This design was run with modified .lib files in place of the original ASAP7 PDK's. Gate delays, capacitances and power were changed (see the excerpt below), so these are not the results of the original ASAP7. The PDK's .lef, .gds and wire RC files are unchanged.

## config.mk

```make
export PLATFORM = asap7
export DESIGN_NAME = vga_timing_gen
export DESIGN_NICKNAME = d
export VERILOG_FILES = /design/src/rtl/vga_timing_pkg.sv /design/src/rtl/vga_delay_line.sv /design/src/rtl/vga_timing_gen.sv
export SDC_FILE = /design/constraint.sdc
export NUM_CORES = 1
export LEC_CHECK = 0
export ABC_AREA = 1
export BUFFER_PORTS_ARGS = -buffer_cell BUFx4_ASAP7_75t_R
export CORE_ASPECT_RATIO = 2
export CORE_MARGIN = 1
export CORE_UTILIZATION = 30
export CORNER = TC
export CTS_CLUSTER_SIZE = 40
export DETAILED_ROUTE_END_ITERATION = 12
export HOLD_SLACK_MARGIN = 15.0
export SLEW_MARGIN = 5
export SYNTH_ARGS = -nofsm -noshare
export SYNTH_HDL_FRONTEND = slang
export SYNTH_HIERARCHICAL = 1
export SYNTH_MINIMUM_KEEP_SIZE = 0
export SYNTH_SLANG_ARGS = --single-unit
export TC_NLDM_LIB_FILES = /design/modified/asap7sc7p5t_AO_RVT_TT_nldm_211120.lib /design/modified/asap7sc7p5t_INVBUF_RVT_TT_nldm_220122.lib /design/modified/asap7sc7p5t_OA_RVT_TT_nldm_211120.lib /design/modified/asap7sc7p5t_SIMPLE_RVT_TT_nldm_211120.lib /design/modified/asap7sc7p5t_SEQ_RVT_TT_nldm_220123.lib
export TNS_END_PERCENT = 50
```

## constraint.sdc

```tcl
# times in ps, capacitances in fF
create_clock -name i_Clk -period 150 [get_ports i_Clk]
set_input_delay 15 -clock i_Clk [delete_from_list [all_inputs] [get_ports i_Clk]]
set_output_delay 15 -clock i_Clk [all_outputs]
set_load 1 [all_outputs]
```

## src/rtl/vga_timing_pkg.sv

```systemverilog
`default_nettype none
// ============================================================================
//  Module   : vga_timing_pkg
//  Purpose  : Shared constants, helpers and types for the VGA raster timing
//             generator. Holds the 640x480@60 default geometry, a helper that
//             sums the four timing terms into a total line/frame length, and
//             the packed bundle of decoded single-bit timing flags.
//  Ports    : none (package)
//  Revision : 1.0  initial release
// ============================================================================
package vga_timing_pkg;

  // 640x480@60 reference geometry (pixels / lines)
  localparam int unsigned c_H_DISPLAY     = 640;
  localparam int unsigned c_H_FRONT_PORCH = 16;
  localparam int unsigned c_H_SYNC        = 96;
  localparam int unsigned c_H_BACK_PORCH  = 48;
  localparam int unsigned c_V_DISPLAY     = 480;
  localparam int unsigned c_V_FRONT_PORCH = 10;
  localparam int unsigned c_V_SYNC        = 2;
  localparam int unsigned c_V_BACK_PORCH  = 33;

  // Total period of one axis (HMAX or VMAX) from its four terms.
  function automatic int unsigned timing_total(input int unsigned display,
                                               input int unsigned front_porch,
                                               input int unsigned sync,
                                               input int unsigned back_porch);
    return display + front_porch + sync + back_porch;
  endfunction

  // Decoded single-bit timing flags; coordinates travel alongside them.
  typedef struct packed {
    logic hsync;
    logic vsync;
    logic video_on;
    logic line_start;
    logic frame_start;
  } timing_flags_t;

endpackage
`default_nettype wire

```

## src/rtl/vga_delay_line.sv

```systemverilog
`default_nettype none
// ============================================================================
//  Module   : vga_delay_line
//  Purpose  : DEPTH-stage register chain with an individual enable per stage
//             and a per-bit reset value. Used to delay the decoded timing
//             bundle so that every output arrives on the same tick.
//  Ports    : clk_i   - clock
//             rst_i   - synchronous active-high reset (loads RESET_VAL)
//             en_i    - one enable bit per stage; a stage holds when low
//             data_i  - input word
//             data_o  - word after DEPTH enabled advances
//  Revision : 1.0  initial release
// ============================================================================
module vga_delay_line #(
  parameter int unsigned      WIDTH     = 1,
  parameter int unsigned      DEPTH     = 1,
  parameter logic [WIDTH-1:0] RESET_VAL = '0
) (
  input  logic             clk_i,
  input  logic             rst_i,
  input  logic [DEPTH-1:0] en_i,
  input  logic [WIDTH-1:0] data_i,
  output logic [WIDTH-1:0] data_o
);

  logic [WIDTH-1:0] stage_q [DEPTH];

  for (genvar s = 0; s < DEPTH; s++) begin : g_stage
    logic [WIDTH-1:0] w_stage_in;

    if (s == 0) begin : g_head
      assign w_stage_in = data_i;
    end else begin : g_body
      assign w_stage_in = stage_q[s-1];
    end

    always_ff @(posedge clk_i) begin
      if (rst_i) begin
        stage_q[s] <= RESET_VAL;
      end else if (en_i[s]) begin
        stage_q[s] <= w_stage_in;
      end
    end
  end

  assign data_o = stage_q[DEPTH-1];

endmodule
`default_nettype wire

```

## src/rtl/vga_timing_gen.sv

```systemverilog
`default_nettype none
// ============================================================================
//  Module   : vga_timing_gen
//  Purpose  : Parametrised VGA raster timing generator. Owns the horizontal
//             and vertical pixel counters, decodes sync / video-enable /
//             line and frame strobes from them and registers the whole set
//             through a PIPE_STAGES deep aligned output pipeline.
//  Ports    : i_Clk         - system clock
//             i_Reset       - synchronous active-high reset
//             i_Pix_En      - pixel tick; counters and pipeline advance on 1
//             o_hsync       - horizontal sync, active at HSYNC_POL
//             o_vsync       - vertical sync, active at VSYNC_POL
//             o_video_on    - inside the visible area
//             o_x, o_y      - raster coordinates
//             o_line_start  - tick where o_x == 0
//             o_frame_start - tick where o_x == 0 and o_y == 0
//  Revision : 1.0  initial release
// ============================================================================
module vga_timing_gen
  import vga_timing_pkg::*;
#(
  parameter int unsigned H_DISPLAY     = c_H_DISPLAY,
  parameter int unsigned H_FRONT_PORCH = c_H_FRONT_PORCH,
  parameter int unsigned H_SYNC        = c_H_SYNC,
  parameter int unsigned H_BACK_PORCH  = c_H_BACK_PORCH,
  parameter int unsigned V_DISPLAY     = c_V_DISPLAY,
  parameter int unsigned V_FRONT_PORCH = c_V_FRONT_PORCH,
  parameter int unsigned V_SYNC        = c_V_SYNC,
  parameter int unsigned V_BACK_PORCH  = c_V_BACK_PORCH,
  parameter bit          HSYNC_POL     = 1'b0,
  parameter bit          VSYNC_POL     = 1'b0,
  parameter int unsigned PIPE_STAGES   = 1,
  localparam int unsigned HMAX = timing_total(H_DISPLAY, H_FRONT_PORCH, H_SYNC, H_BACK_PORCH),
  localparam int unsigned VMAX = timing_total(V_DISPLAY, V_FRONT_PORCH, V_SYNC, V_BACK_PORCH),
  localparam int unsigned HW   = $clog2(HMAX),
  localparam int unsigned VW   = $clog2(VMAX)
) (
  input  logic          i_Clk,
  input  logic          i_Reset,
  input  logic          i_Pix_En,
  output logic          o_hsync,
  output logic          o_vsync,
  output logic          o_video_on,
  output logic [HW-1:0] o_x,
  output logic [VW-1:0] o_y,
  output logic          o_line_start,
  output logic          o_frame_start
);

  // ---------------------------------------------------------------------------
  // Elaboration-time parameter checks
  // ---------------------------------------------------------------------------
  if (PIPE_STAGES < 1 || PIPE_STAGES > 4) begin : g_bad_pipe
    $error("vga_timing_gen: PIPE_STAGES must be in 1..4");
  end
  if (H_FRONT_PORCH == 0 || H_SYNC == 0 || H_BACK_PORCH == 0 ||
      V_FRONT_PORCH == 0 || V_SYNC == 0 || V_BACK_PORCH == 0) begin : g_bad_geom
    $error("vga_timing_gen: porch and sync widths must be non-zero");
  end

  // Full-width compare constants; all are below HMAX / VMAX so they fit.
  localparam logic [HW-1:0] c_H_LAST     = HW'(HMAX - 1);
  localparam logic [VW-1:0] c_V_LAST     = VW'(VMAX - 1);
  localparam logic [HW-1:0] c_H_DISP     = HW'(H_DISPLAY);
  localparam logic [VW-1:0] c_V_DISP     = VW'(V_DISPLAY);
  localparam logic [HW-1:0] c_HS_START   = HW'(H_DISPLAY + H_FRONT_PORCH);
  localparam logic [HW-1:0] c_HS_END     = HW'(H_DISPLAY + H_FRONT_PORCH + H_SYNC);
  localparam logic [VW-1:0] c_VS_START   = VW'(V_DISPLAY + V_FRONT_PORCH);
  localparam logic [VW-1:0] c_VS_END     = VW'(V_DISPLAY + V_FRONT_PORCH + V_SYNC);

  localparam int unsigned c_PW = $bits(timing_flags_t) + HW + VW;

  localparam timing_flags_t c_IDLE_FLAGS = '{
    hsync:       ~HSYNC_POL,
    vsync:       ~VSYNC_POL,
    video_on:    1'b0,
    line_start:  1'b0,
    frame_start: 1'b0
  };
  localparam logic [c_PW-1:0] c_IDLE = {c_IDLE_FLAGS, {HW{1'b0}}, {VW{1'b0}}};

  // ---------------------------------------------------------------------------
  // Raster counters
  // ---------------------------------------------------------------------------
  logic [HW-1:0] h_q, h_d;
  logic [VW-1:0] v_q, v_d;

  always_comb begin
    h_d = h_q;
    v_d = v_q;
    if (i_Pix_En) begin
      if (h_q == c_H_LAST) begin
        h_d = '0;
        // v only moves on the h wrap, so the corner wrap lands on (0,0)
        v_d = (v_q == c_V_LAST) ? '0 : v_q + 1'b1;
      end else begin
        h_d = h_q + 1'b1;
      end
    end
  end

  always_ff @(posedge i_Clk) begin
    if (i_Reset) begin
      h_q <= '0;
      v_q <= '0;
    end else begin
      h_q <= h_d;
      v_q <= v_d;
    end
  end

  // ---------------------------------------------------------------------------
  // Decode of the current counter position
  // ---------------------------------------------------------------------------
  timing_flags_t w_flags;

  always_comb begin
    w_flags             = c_IDLE_FLAGS;
    w_flags.hsync       = (h_q >= c_HS_START && h_q < c_HS_END) ? HSYNC_POL : ~HSYNC_POL;
    w_flags.vsync       = (v_q >= c_VS_START && v_q < c_VS_END) ? VSYNC_POL : ~VSYNC_POL;
    w_flags.video_on    = (h_q < c_H_DISP) && (v_q < c_V_DISP);
    w_flags.line_start  = (h_q == '0);
    w_flags.frame_start = (h_q == '0) && (v_q == '0);
  end

  // ---------------------------------------------------------------------------
  // Aligned output pipeline; flags and coordinates share one word so they
  // cannot drift apart.
  // ---------------------------------------------------------------------------
  logic [c_PW-1:0] w_pipe_in;
  logic [c_PW-1:0] w_pipe_out;
  timing_flags_t   w_out_flags;

  assign w_pipe_in = {w_flags, h_q, v_q};

  vga_delay_line #(
    .WIDTH     (c_PW),
    .DEPTH     (PIPE_STAGES),
    .RESET_VAL (c_IDLE)
  ) u_pipe (
    .clk_i  (i_Clk),
    .rst_i  (i_Reset),
    .en_i   ({PIPE_STAGES{i_Pix_En}}),
    .data_i (w_pipe_in),
    .data_o (w_pipe_out)
  );

  assign {w_out_flags, o_x, o_y} = w_pipe_out;

  assign o_hsync       = w_out_flags.hsync;
  assign o_vsync       = w_out_flags.vsync;
  assign o_video_on    = w_out_flags.video_on;
  assign o_line_start  = w_out_flags.line_start;
  assign o_frame_start = w_out_flags.frame_start;

endmodule
`default_nettype wire

```

## asap7_excerpts/config.mk

```make
# From asap7/config.mk (excerpt)
# A value set with ?= is a default, which the design's own settings replace.
export DONT_USE_CELLS          = *x1p*_ASAP7* *xp*_ASAP7*
export DONT_USE_CELLS          += SDF* ICG*
export PLACE_DENSITY ?= 0.60
export MIN_ROUTING_LAYER       ?= M2
export MIN_CLK_ROUTING_LAYER   ?= M4
export MAX_ROUTING_LAYER       ?= M7
```

## asap7_excerpts/tech.lef

```lef
# From asap7/lef/asap7_tech_1x_201209.lef (excerpt)
LAYER M1
  TYPE ROUTING ;
  DIRECTION VERTICAL ;
  PITCH 0.036 ;
  WIDTH 0.018 ;
END M1
LAYER M2
  TYPE ROUTING ;
  DIRECTION HORIZONTAL ;
  WIDTH 0.018 ;
  PITCH 0.045 0.036 ;
END M2
LAYER M3
  TYPE ROUTING ;
  DIRECTION VERTICAL ;
  PITCH 0.036 ;
  WIDTH 0.018 ;
END M3
LAYER M4
  TYPE ROUTING ;
  DIRECTION HORIZONTAL ;
  PITCH 0.048 ;
  WIDTH 0.024 ;
END M4
LAYER M5
  TYPE ROUTING ;
  DIRECTION VERTICAL ;
  PITCH 0.048 ;
  WIDTH 0.024 ;
END M5
LAYER M6
  TYPE ROUTING ;
  DIRECTION HORIZONTAL ;
  PITCH 0.064 ;
  WIDTH 0.032 ;
END M6
LAYER M7
  TYPE ROUTING ;
  DIRECTION VERTICAL ;
  PITCH 0.064 ;
  WIDTH 0.032 ;
  TYPE ROUTING ;
  DIRECTION VERTICAL ;
END M7
# From asap7/lef/asap7sc7p5t_28_R_1x_220121a.lef (excerpt)
SITE asap7sc7p5t
  CLASS CORE ;
  SIZE 0.054 BY 0.270 ;
END asap7sc7p5t
```

## asap7_excerpts/setRC.tcl

```tcl
# From asap7/setRC.tcl (excerpt)
# kohm/um and fF/um, for estimates until the routed wires are extracted.
set_layer_rc -layer M2 -resistance 4.62311E-02 -capacitance 1.84542E-01
set_layer_rc -layer M3 -resistance 3.63251E-02 -capacitance 1.53955E-01
set_layer_rc -layer M4 -resistance 2.03083E-02 -capacitance 1.89434E-01
set_layer_rc -layer M5 -resistance 1.93005E-02 -capacitance 1.71593E-01
set_layer_rc -layer M6 -resistance 1.18619E-02 -capacitance 1.76146E-01
set_layer_rc -layer M7 -resistance 1.25311E-02 -capacitance 1.47030E-01
set_wire_rc -signal -resistance 3.23151E-02 -capacitance 1.73323E-01
set_wire_rc -clock -resistance 5.13971E-02 -capacitance 1.44549E-01
```

## asap7_excerpts/modified/cells.lib

```liberty
/* Modified .lib (not the original ASAP7 values) */
/* An excerpt, not the whole library; the values are the modified ones that the flow read. Cells:
   for some kinds of gate, the type with the most total area after synthesis. It also covers part of
   the worst setup path after layout. Some of that path's arcs have their delay table, with only the
   index points near the path's slews and loads. Where several tables fit an arc's edges, the
   slowest sets its delay; tables that set no delay on this path are left out. Further tables are
   examples, with their first few index points only. Units and nominal conditions, the same in each
   file, are given once. Other cells, attributes and tables are omitted. */
/* /design/modified/asap7sc7p5t_AO_RVT_TT_nldm_211120.lib (modified) */
library (asap7sc7p5t_AO_RVT_TT_nldm_211120) {
  delay_model : table_lookup;
  capacitive_load_unit (1,ff);
  leakage_power_unit : "1pW";
  time_unit : "1ps";
  voltage_unit : "1V";
  nom_voltage : 0.7;
  lu_table_template (delay_template_7x7_x1) {
    variable_1 : input_net_transition;
    variable_2 : total_output_net_capacitance;
  }
  cell (AO21x1_ASAP7_75t_R) {
    area : 0.08748;
    leakage_power () {
      value : 114.053;
    }
    pin (Y) {
      direction : output;
      function : "(A1 * A2) + (B)";
      timing () {
        related_pin : "A1";
        timing_sense : positive_unate;
        timing_type : combinational;
        cell_rise (delay_template_7x7_x1) {
          index_1 ("5, 10");
          index_2 ("0.72, 1.44, 2.88");
          values ( \
            "16.4919, 19.7289, 25.6107", \
            "17.5878, 20.8231, 26.6996" \
          );
        }
      }
    }
    pin (A1) {
      direction : input;
      capacitance : 0.478181;
    }
    pin (A2) {
      direction : input;
      capacitance : 0.490217;
    }
    pin (B) {
      direction : input;
      capacitance : 0.490834;
    }
  }
}
/* /design/modified/asap7sc7p5t_INVBUF_RVT_TT_nldm_220122.lib (modified) */
library (asap7sc7p5t_INVBUF_RVT_TT_nldm_211120) {
  lu_table_template (delay_template_7x7_x1) {
    variable_1 : input_net_transition;
    variable_2 : total_output_net_capacitance;
  }
  power_lut_template (power_template_7x7_x1) {
    variable_1 : input_transition_time;
    variable_2 : total_output_net_capacitance;
  }
  cell (BUFx2_ASAP7_75t_R) {
    area : 0.0729;
    leakage_power () {
      value : 115.962;
    }
    pin (Y) {
      direction : output;
      function : "A";
      timing () {
        related_pin : "A";
        timing_sense : positive_unate;
        timing_type : combinational;
        cell_rise (delay_template_7x7_x1) {
          index_1 ("5, 10");
          index_2 ("1.44, 2.88");
          values ( \
            "12.1688, 14.5512", \
            "13.4461, 15.7785" \
          );
        }
      }
    }
    pin (A) {
      direction : input;
      capacitance : 0.427423;
    }
  }
  cell (INVx1_ASAP7_75t_R) {
    area : 0.04374;
    leakage_power () {
      value : 41.9502;
    }
    pin (Y) {
      direction : output;
      function : "!A";
      timing () {
        related_pin : "A";
        timing_sense : negative_unate;
        timing_type : combinational;
        cell_rise (delay_template_7x7_x1) {
          index_1 ("5, 10");
          index_2 ("0.72, 1.44, 2.88");
          values ( \
            "4.76593, 6.79046, 10.7471", \
            "6.00256, 8.01497, 11.9459" \
          );
        }
      }
      internal_power () {
        related_pin : "A";
        rise_power (power_template_7x7_x1) {
          index_1 ("5, 10");
          index_2 ("0.72, 1.44, 2.88");
          values ( \
            "0.0948293, 0.0973105, 0.0989867", \
            "0.0906649, 0.0930056, 0.0937225" \
          );
        }
      }
    }
    pin (A) {
      direction : input;
      capacitance : 0.526939;
    }
  }
}
/* /design/modified/asap7sc7p5t_OA_RVT_TT_nldm_211120.lib (modified) */
library (asap7sc7p5t_OA_RVT_TT_nldm_211120) {
  lu_table_template (delay_template_7x7_x1) {
    variable_1 : input_net_transition;
    variable_2 : total_output_net_capacitance;
  }
  power_lut_template (power_template_7x7_x1) {
    variable_1 : input_transition_time;
    variable_2 : total_output_net_capacitance;
  }
  cell (OAI22x1_ASAP7_75t_R) {
    area : 0.1458;
    leakage_power () {
      value : 93.2503;
    }
    pin (Y) {
      direction : output;
      function : "(!A1 * !A2) + (!B1 * !B2)";
      timing () {
        related_pin : "A1";
        timing_sense : negative_unate;
        timing_type : combinational;
        cell_rise (delay_template_7x7_x1) {
          index_1 ("5, 10");
          index_2 ("0.72, 1.44, 2.88");
          values ( \
            "7.02039, 9.03013, 12.9542", \
            "7.86733, 9.88305, 13.8392" \
          );
        }
      }
      internal_power () {
        related_pin : "B2";
        when : "(!A1 * A2 * !B1)";
        rise_power (power_template_7x7_x1) {
          index_1 ("5, 10, 20");
          index_2 ("0.72, 1.44, 2.88");
          values ( \
            "0.229728, 0.23023, 0.231161", \
            "0.226091, 0.226179, 0.228685", \
            "0.223028, 0.224239, 0.225798" \
          );
        }
      }
    }
    pin (A1) {
      direction : input;
      capacitance : 0.802703;
    }
    pin (A2) {
      direction : input;
      capacitance : 0.90615;
    }
    pin (B1) {
      direction : input;
      capacitance : 0.734061;
    }
    pin (B2) {
      direction : input;
      capacitance : 0.841343;
    }
  }
}
/* /design/modified/asap7sc7p5t_SIMPLE_RVT_TT_nldm_211120.lib (modified) */
library (asap7sc7p5t_SIMPLE_RVT_TT_nldm_211120) {
  lu_table_template (delay_template_7x7_x1) {
    variable_1 : input_net_transition;
    variable_2 : total_output_net_capacitance;
  }
  cell (AND2x4_ASAP7_75t_R) {
    area : 0.1458;
    pin (Y) {
      direction : output;
      function : "(A * B)";
      timing () {
        related_pin : "B";
        timing_sense : positive_unate;
        timing_type : combinational;
        cell_fall (delay_template_7x7_x1) {
          index_1 ("10, 20");
          index_2 ("2.88, 5.76");
          values ( \
            "15.5634, 17.9544", \
            "18.3965, 20.7824" \
          );
        }
      }
    }
    pin (A) {
      direction : input;
      capacitance : 0.756887;
    }
    pin (B) {
      direction : input;
      capacitance : 0.729949;
    }
  }
  cell (AND3x1_ASAP7_75t_R) {
    area : 0.08748;
    leakage_power () {
      value : 72.5472;
    }
    pin (Y) {
      direction : output;
      function : "(A * B * C)";
    }
    pin (A) {
      direction : input;
      capacitance : 0.436419;
    }
    pin (B) {
      direction : input;
      capacitance : 0.409231;
    }
    pin (C) {
      direction : input;
      capacitance : 0.408695;
    }
  }
  cell (AND4x2_ASAP7_75t_R) {
    area : 0.11664;
    pin (Y) {
      direction : output;
      function : "(A * B * C * D)";
      timing () {
        related_pin : "A";
        timing_sense : positive_unate;
        timing_type : combinational;
        cell_rise (delay_template_7x7_x1) {
          index_1 ("10, 20, 40");
          index_2 ("2.88, 5.76, 11.52");
          values ( \
            "30.0649, 36.0494, 46.1994", \
            "32.0487, 38.0266, 48.1874", \
            "36.6053, 42.5677, 52.7454" \
          );
        }
      }
    }
    pin (A) {
      direction : input;
      capacitance : 0.439635;
    }
    pin (B) {
      direction : input;
      capacitance : 0.407855;
    }
    pin (C) {
      direction : input;
      capacitance : 0.406025;
    }
    pin (D) {
      direction : input;
      capacitance : 0.418704;
    }
  }
  cell (NAND2x1_ASAP7_75t_R) {
    area : 0.08748;
    leakage_power () {
      value : 73.9008;
    }
    pin (Y) {
      direction : output;
      function : "(!A) + (!B)";
    }
    pin (A) {
      direction : input;
      capacitance : 0.722834;
    }
    pin (B) {
      direction : input;
      capacitance : 0.722942;
    }
  }
  cell (NAND2x2_ASAP7_75t_R) {
    area : 0.1458;
    pin (Y) {
      direction : output;
      function : "(!A) + (!B)";
      timing () {
        related_pin : "A";
        timing_sense : negative_unate;
        timing_type : combinational;
        cell_fall (delay_template_7x7_x1) {
          index_1 ("10, 20, 40");
          index_2 ("1.44, 2.88, 5.76");
          values ( \
            "8.49626, 10.57, 14.6271", \
            "10.2083, 12.6433, 17.0016", \
            "12.6783, 15.6966, 20.8204" \
          );
        }
      }
    }
    pin (A) {
      direction : input;
      capacitance : 1.4031;
    }
    pin (B) {
      direction : input;
      capacitance : 1.48885;
    }
  }
  cell (NOR2x2_ASAP7_75t_R) {
    area : 0.1458;
    leakage_power () {
      value : 106.682;
    }
    pin (Y) {
      direction : output;
      function : "(!A * !B)";
      timing () {
        related_pin : "B";
        timing_sense : negative_unate;
        timing_type : combinational;
        cell_rise (delay_template_7x7_x1) {
          index_1 ("20, 40");
          index_2 ("2.88, 5.76");
          values ( \
            "18.5716, 25.2737", \
            "23.775, 32.4208" \
          );
        }
      }
    }
    pin (A) {
      direction : input;
      capacitance : 1.93079;
    }
    pin (B) {
      direction : input;
      capacitance : 2.05083;
    }
  }
  cell (OR3x1_ASAP7_75t_R) {
    area : 0.08748;
    leakage_power () {
      value : 71.1263;
    }
    pin (Y) {
      direction : output;
      function : "(A) + (B) + (C)";
      timing () {
        related_pin : "A";
        timing_sense : positive_unate;
        timing_type : combinational;
        cell_rise (delay_template_7x7_x1) {
          index_1 ("5, 10");
          index_2 ("0.72, 1.44");
          values ( \
            "10.9099, 13.4193", \
            "12.2839, 14.7886" \
          );
        }
      }
    }
    pin (A) {
      direction : input;
      capacitance : 0.550103;
    }
    pin (B) {
      direction : input;
      capacitance : 0.514348;
    }
    pin (C) {
      direction : input;
      capacitance : 0.514614;
    }
  }
  cell (XOR2x1_ASAP7_75t_R) {
    area : 0.17496;
    pin (Y) {
      direction : output;
      function : "(A * !B) + (!A * B)";
      timing () {
        related_pin : "A";
        timing_sense : positive_unate;
        timing_type : combinational;
        when : "!B";
        cell_fall (delay_template_7x7_x1) {
          index_1 ("10, 20");
          index_2 ("0.72, 1.44");
          values ( \
            "21.1703, 22.9301", \
            "23.4172, 25.189" \
          );
        }
      }
    }
    pin (A) {
      direction : input;
      capacitance : 1.47343;
    }
    pin (B) {
      direction : input;
      capacitance : 1.4769;
    }
  }
  cell (XOR2x2_ASAP7_75t_R) {
    area : 0.16038;
    leakage_power () {
      value : 179.471;
    }
    pin (Y) {
      direction : output;
      function : "(A * !B) + (!A * B)";
    }
    pin (A) {
      direction : input;
      capacitance : 0.893212;
    }
    pin (B) {
      direction : input;
      capacitance : 0.94287;
    }
  }
}
/* /design/modified/asap7sc7p5t_SEQ_RVT_TT_nldm_220123.lib (modified) */
library (asap7sc7p5t_SEQ_RVT_TT_nldm_220123) {
  lu_table_template (delay_template_7x7) {
    variable_1 : input_net_transition;
    variable_2 : total_output_net_capacitance;
  }
  power_lut_template (passive_power_template_7x1) {
    variable_1 : input_transition_time;
  }
  cell (DFFHQNx1_ASAP7_75t_R) {
    area : 0.2916;
    leakage_power () {
      value : 156.221;
    }
    pin (QN) {
      direction : output;
      function : "IQN";
      timing () {
        related_pin : "CLK";
        timing_sense : non_unate;
        timing_type : rising_edge;
        cell_fall (delay_template_7x7) {
          index_1 ("10, 20, 40");
          index_2 ("0.72, 1.44, 2.88");
          values ( \
            "29.2239, 32.4672, 37.6235", \
            "31.2522, 34.4964, 39.6517", \
            "34.7475, 37.9867, 43.1409" \
          );
        }
      }
    }
    pin (CLK) {
      direction : input;
      capacitance : 0.52221;
      internal_power () {
        when : "(!D * !QN)";
        fall_power (passive_power_template_7x1) {
          index_1 ("5, 10");
          values ( \
            "0.309872, 0.308019" \
          );
        }
      }
    }
    pin (D) {
      direction : input;
      capacitance : 0.614704;
    }
    ff (IQN,IQNN) {
      clocked_on : "CLK";
      next_state : "!D";
    }
  }
}
```

(results with the modified .lib)
# Use of the excerpt's cells after synthesis
# lib_cell n area_um2
set synth_cell_usage {}
lappend synth_cell_usage {DFFHQNx1 45 13.122}
lappend synth_cell_usage {OAI22x1 23 3.353}
lappend synth_cell_usage {INVx1 76 3.324}
lappend synth_cell_usage {AND3x1 20 1.750}
lappend synth_cell_usage {NAND2x1 12 1.050}
lappend synth_cell_usage {AO21x1 10 0.875}
lappend synth_cell_usage {BUFx2 10 0.729}
lappend synth_cell_usage {NOR2x2 4 0.583}
lappend synth_cell_usage {XOR2x2 3 0.481}
lappend synth_cell_usage {AND2x4 3 0.437}
lappend synth_cell_usage {NAND2x2 3 0.437}
lappend synth_cell_usage {XOR2x1 2 0.350}
lappend synth_cell_usage {OR3x1 3 0.262}
lappend synth_cell_usage {AND4x2 1 0.117}
lappend synth_cell_usage {{other types (18)} 78 8.165}
lappend synth_cell_usage {{all cells} 293 35.036}

# Slew, load and delay along the final worst setup path
# With extracted wires. A load is pins plus wire; the timer also models wire resistance, so a delay can differ from the table's value at that load.
dict set report layout_launch {
  path_kind {reg2reg}
  launch_clk_at_ps 39.3
}
# lib_cell pins edge_in_out input_wire_delay_ps in_slew_ps load_cap_fF arc_delay_ps
set layout_arcs {}
lappend layout_arcs {DFFHQNx1 {CLK to QN} {rise to fall} 0.0 20.1 2.77 39.1}
lappend layout_arcs {NOR2x2 {B to Y} {fall to rise} 0.2 21.6 3.11 19.4}
lappend layout_arcs {AND4x2 {A to Y} {rise to rise} 0.4 24.1 4.14 35.4}
lappend layout_arcs {NAND2x2 {A to Y} {rise to fall} 0.5 23.2 4.40 15.4}
lappend layout_arcs {XOR2x1 {A to Y} {fall to fall} 0.3 18.6 0.87 23.5}
lappend layout_arcs {AND2x4 {B to Y} {fall to fall} 0.1 12.1 1.08 14.6}
dict set report layout_capture {
  t_arrival_ps 188.4
  required_ps 187.9
  slack_ps -0.5
}

(results with the modified .lib)
==> summary.md <==
| Metric | Value |
|---|---|
| Final Max Tran Viols | `0` |
| Share of the synthesized area in the top cell type | `0.375` |
| Design area | `43.2 um2` |
| Failing checks | `negative setup slack` |
| Port Buffers | `27` |
| Std-Cell Rows | `56` |
| Inserted Diodes | `0` |
| Clk buf depth | `2` |
| Clk slew on worst S/H paths | `20 ps` |
| Residual DRC | `0` |
| CP Launch Type | `register` |
| Die W | `about 9.6 um` |
| Status | `finished, violations left` |
| Netlist Area Pre-Place | `35.0 um2` |
| Die ar. | `approximately 170 um2` |
| Vias/cell | `slightly above 5` |
| Vias in the first global route | `roughly 2.5k` |
| Critical Path AT | `188 ps` |
| Worst slew margin | `0.884` |
| Proportion of layout cells with a drive suffix above 1 | `0.330` |
| Max_cap viols | `0` |
| Final Hold Violating Endpoints | `0` |
| Peak supply drop | `0.00335 V` |
| Min Tclk post-route | `151 ps` |
| Wirelength, routed | `674 um` |
| Avg Cell Area, Syn | `around 0.12 um2` |
| Final worst path period share | `1.00` |
| Largest net degree at the start of global routing | `14` |
| Synthesized Nets | `296` |
| Syn Inst Count | `between 200 and 300` |
| Worst-Margin Slew | `37.2 ps` |
| Async SR Flop Fraction | `0` |
| Synth top area cells | `DFFHQNx1 (37%), OAI22x1 (9.6%), INVx1 (9.5%), OAI21x1 (6.7%), AND3x1 (5.0%)` |
| Placed Instance Area | `between 40 and 50 um2` |
| Critical Path RT | `188 ps` |
| Sequential fraction of the synthesis area | `0.375` |
| Synth Register Bits | `45` |
| Leak Pwr | `around 33 nW` |
| CTS sink count | `between 40 and 50` |
| Root buffer cell | `BUFx4` |
| Synth area leader | `DFFHQNx1` |
| Place WS | `-0.744 ps` |
| Yosys warning total | `33` |
| Congestion Overflow GR | `0` |
| First-pass DRT Iterations | `2` |
| DR iter-0 viols | `25` |
| Routed WL per cell | `1.47 um` |
| Initial Utilization | `0.304` |
| Kind of critical path | `register to register` |
| Number of nets in the layout | `350` |
| Max FO, Critical Path | `6` |
| RD Place Congestion | `0.568` |
| Layout fillers | `590` |
| FMAX | `6640 MHz` |
| Global Route Usage Sum | `0.0530` |
| Fin util | `0.376` |
| Chip height | `between 15 and 20 um` |
| R2R setup slack | `-0.5 ps` |
| Most common cell after layout, fill and taps aside | `INVx1` |
| Total Power | `429 uW` |
| Final worst slack | `-0.538 ps` |
| Synth-to-layout area growth | `23.4%` |
| Io pins | `28` |
| CTS tree | `built` |
| Setup violators final | `1` |
| PD cells | `9920 nW/um2` |
| DRT antenna net count | `0` |
| Skew final | `2.69 ps` |
| RSZ-0062 raised after global routing | `yes` |
| Most frequent cells in the layout | `INVx1 (76), DFFHQNx1 (45), BUFx3 (35)` |
| Hold WC Path Type | `input pin to register` |
| Global-route wire length before repair | `1.09 mm` |
| Dpl hpwl | `570 um` |
| DR vias | `about 2.4k` |
| Core Footprint | `115 um2` |
| Netlist cell types | `32` |
| CTS Buf Count | `5` |
| Most used DFF post-synth | `DFFHQNx1` |
| H-tree levels | `2` |
| Clock latency on the worst-skew pair | `a little under 40 ps` |
| CP endpoint kind | `register` |
routing by layer:
layer / track usage / wire, um / vias up
M2: 0.0821 / 195 / 1266
M7: 0 / 0 / -
M4: 0.0106 / 27 / 28
M6: 0 / 0 / 0
M1: - / - / 1013
M3: 0.133 / 421 / 75
M5: 0.0253 / 28 / 0
flip-flops by register name, indices dropped and copies added, names as in the netlist:
name	flops
u_pipe/stage_q	25
v_q	10
h_q	10
kinds of logic after synthesis:
logic type,share of synthesized area
simple gates,0.212
flops,0.375
compound gates,0.220
buf+inv,0.169
xor+xnor,0.0237
worst max-delay path, cell delays in order (launching register included):
cell and delay, ps:
DFFHQNx1 39, NOR2x2 19, AND4x2 35, NAND2x2 15
XOR2x1 23, AND2x4 15
report_power, final:
group | internal [mW] | total [mW] | leakage [nW] | switching [mW]
Clock | 0.0649 | 0.187 | 0.654 | 0.122
Combinational | 0.0187 | 0.0438 | 25.3 | 0.0250
Sequential | 0.194 | 0.198 | 6.72 | 0.00368
path summary, 6_finish.rpt:
check | start | end | cells after the start
worst max-delay path | h_q[0] | v_q[0] | 5
worst min-delay path | i_Pix_En | u_pipe/stage_q[0][24] | 4
worst max register to register | h_q[0] | v_q[0] | 5
worst min register to register | u_pipe/stage_q[0][6] | u_pipe/stage_q[0][6] | 1
cell usage after synthesis, types with 3 or more instances:
cell type,count
AND3x1,20
OAI21x1,20
DFFHQNx1,45
NAND2x1,12
XOR2x2,3
INVx2,11
AO21x1,10
BUFx2,10
NAND2x2,3
OAI22x1,23
AND2x2,9
AND5x1,3
NOR2x1,6
NOR2x2,4
BUFx3,5
INVx1,76
AOI21x1,6
OA211x2,3
OR3x1,3
AND4x1,4
AND2x4,3
cell type report:
type                    instances  area (um2)  share of cell area
multi-input cells             141        16.0               0.370
flip-flops and latches         45        13.1               0.303
repair buffers                 65        6.04               0.140
inverters                      89        4.14              0.0958
well taps                     112        3.27              0.0755
clock buffers                   5       0.510              0.0118
clock inverters                 3       0.190             0.00438
what timing repair did:
action	CTS	global route
endpoints found under the setup margin	2	9
pin swaps	3	1
hold buffers	3	0
setup buffers	0	2
resized for setup	1	0
hold endpoints to repair	6	0
metrics by stage:
stage	hold WS [ps]	cells	setup TNS, ps
global placement	29.3	447	0
global route	15.8	460	-18.2
floorplan	13.4	293	0
CTS	15.2	458	-0.591
detailed placement	29.4	447	-0.744
finish	15.4	460	-0.538
Note: power is estimated with default switching activity, not from simulation.
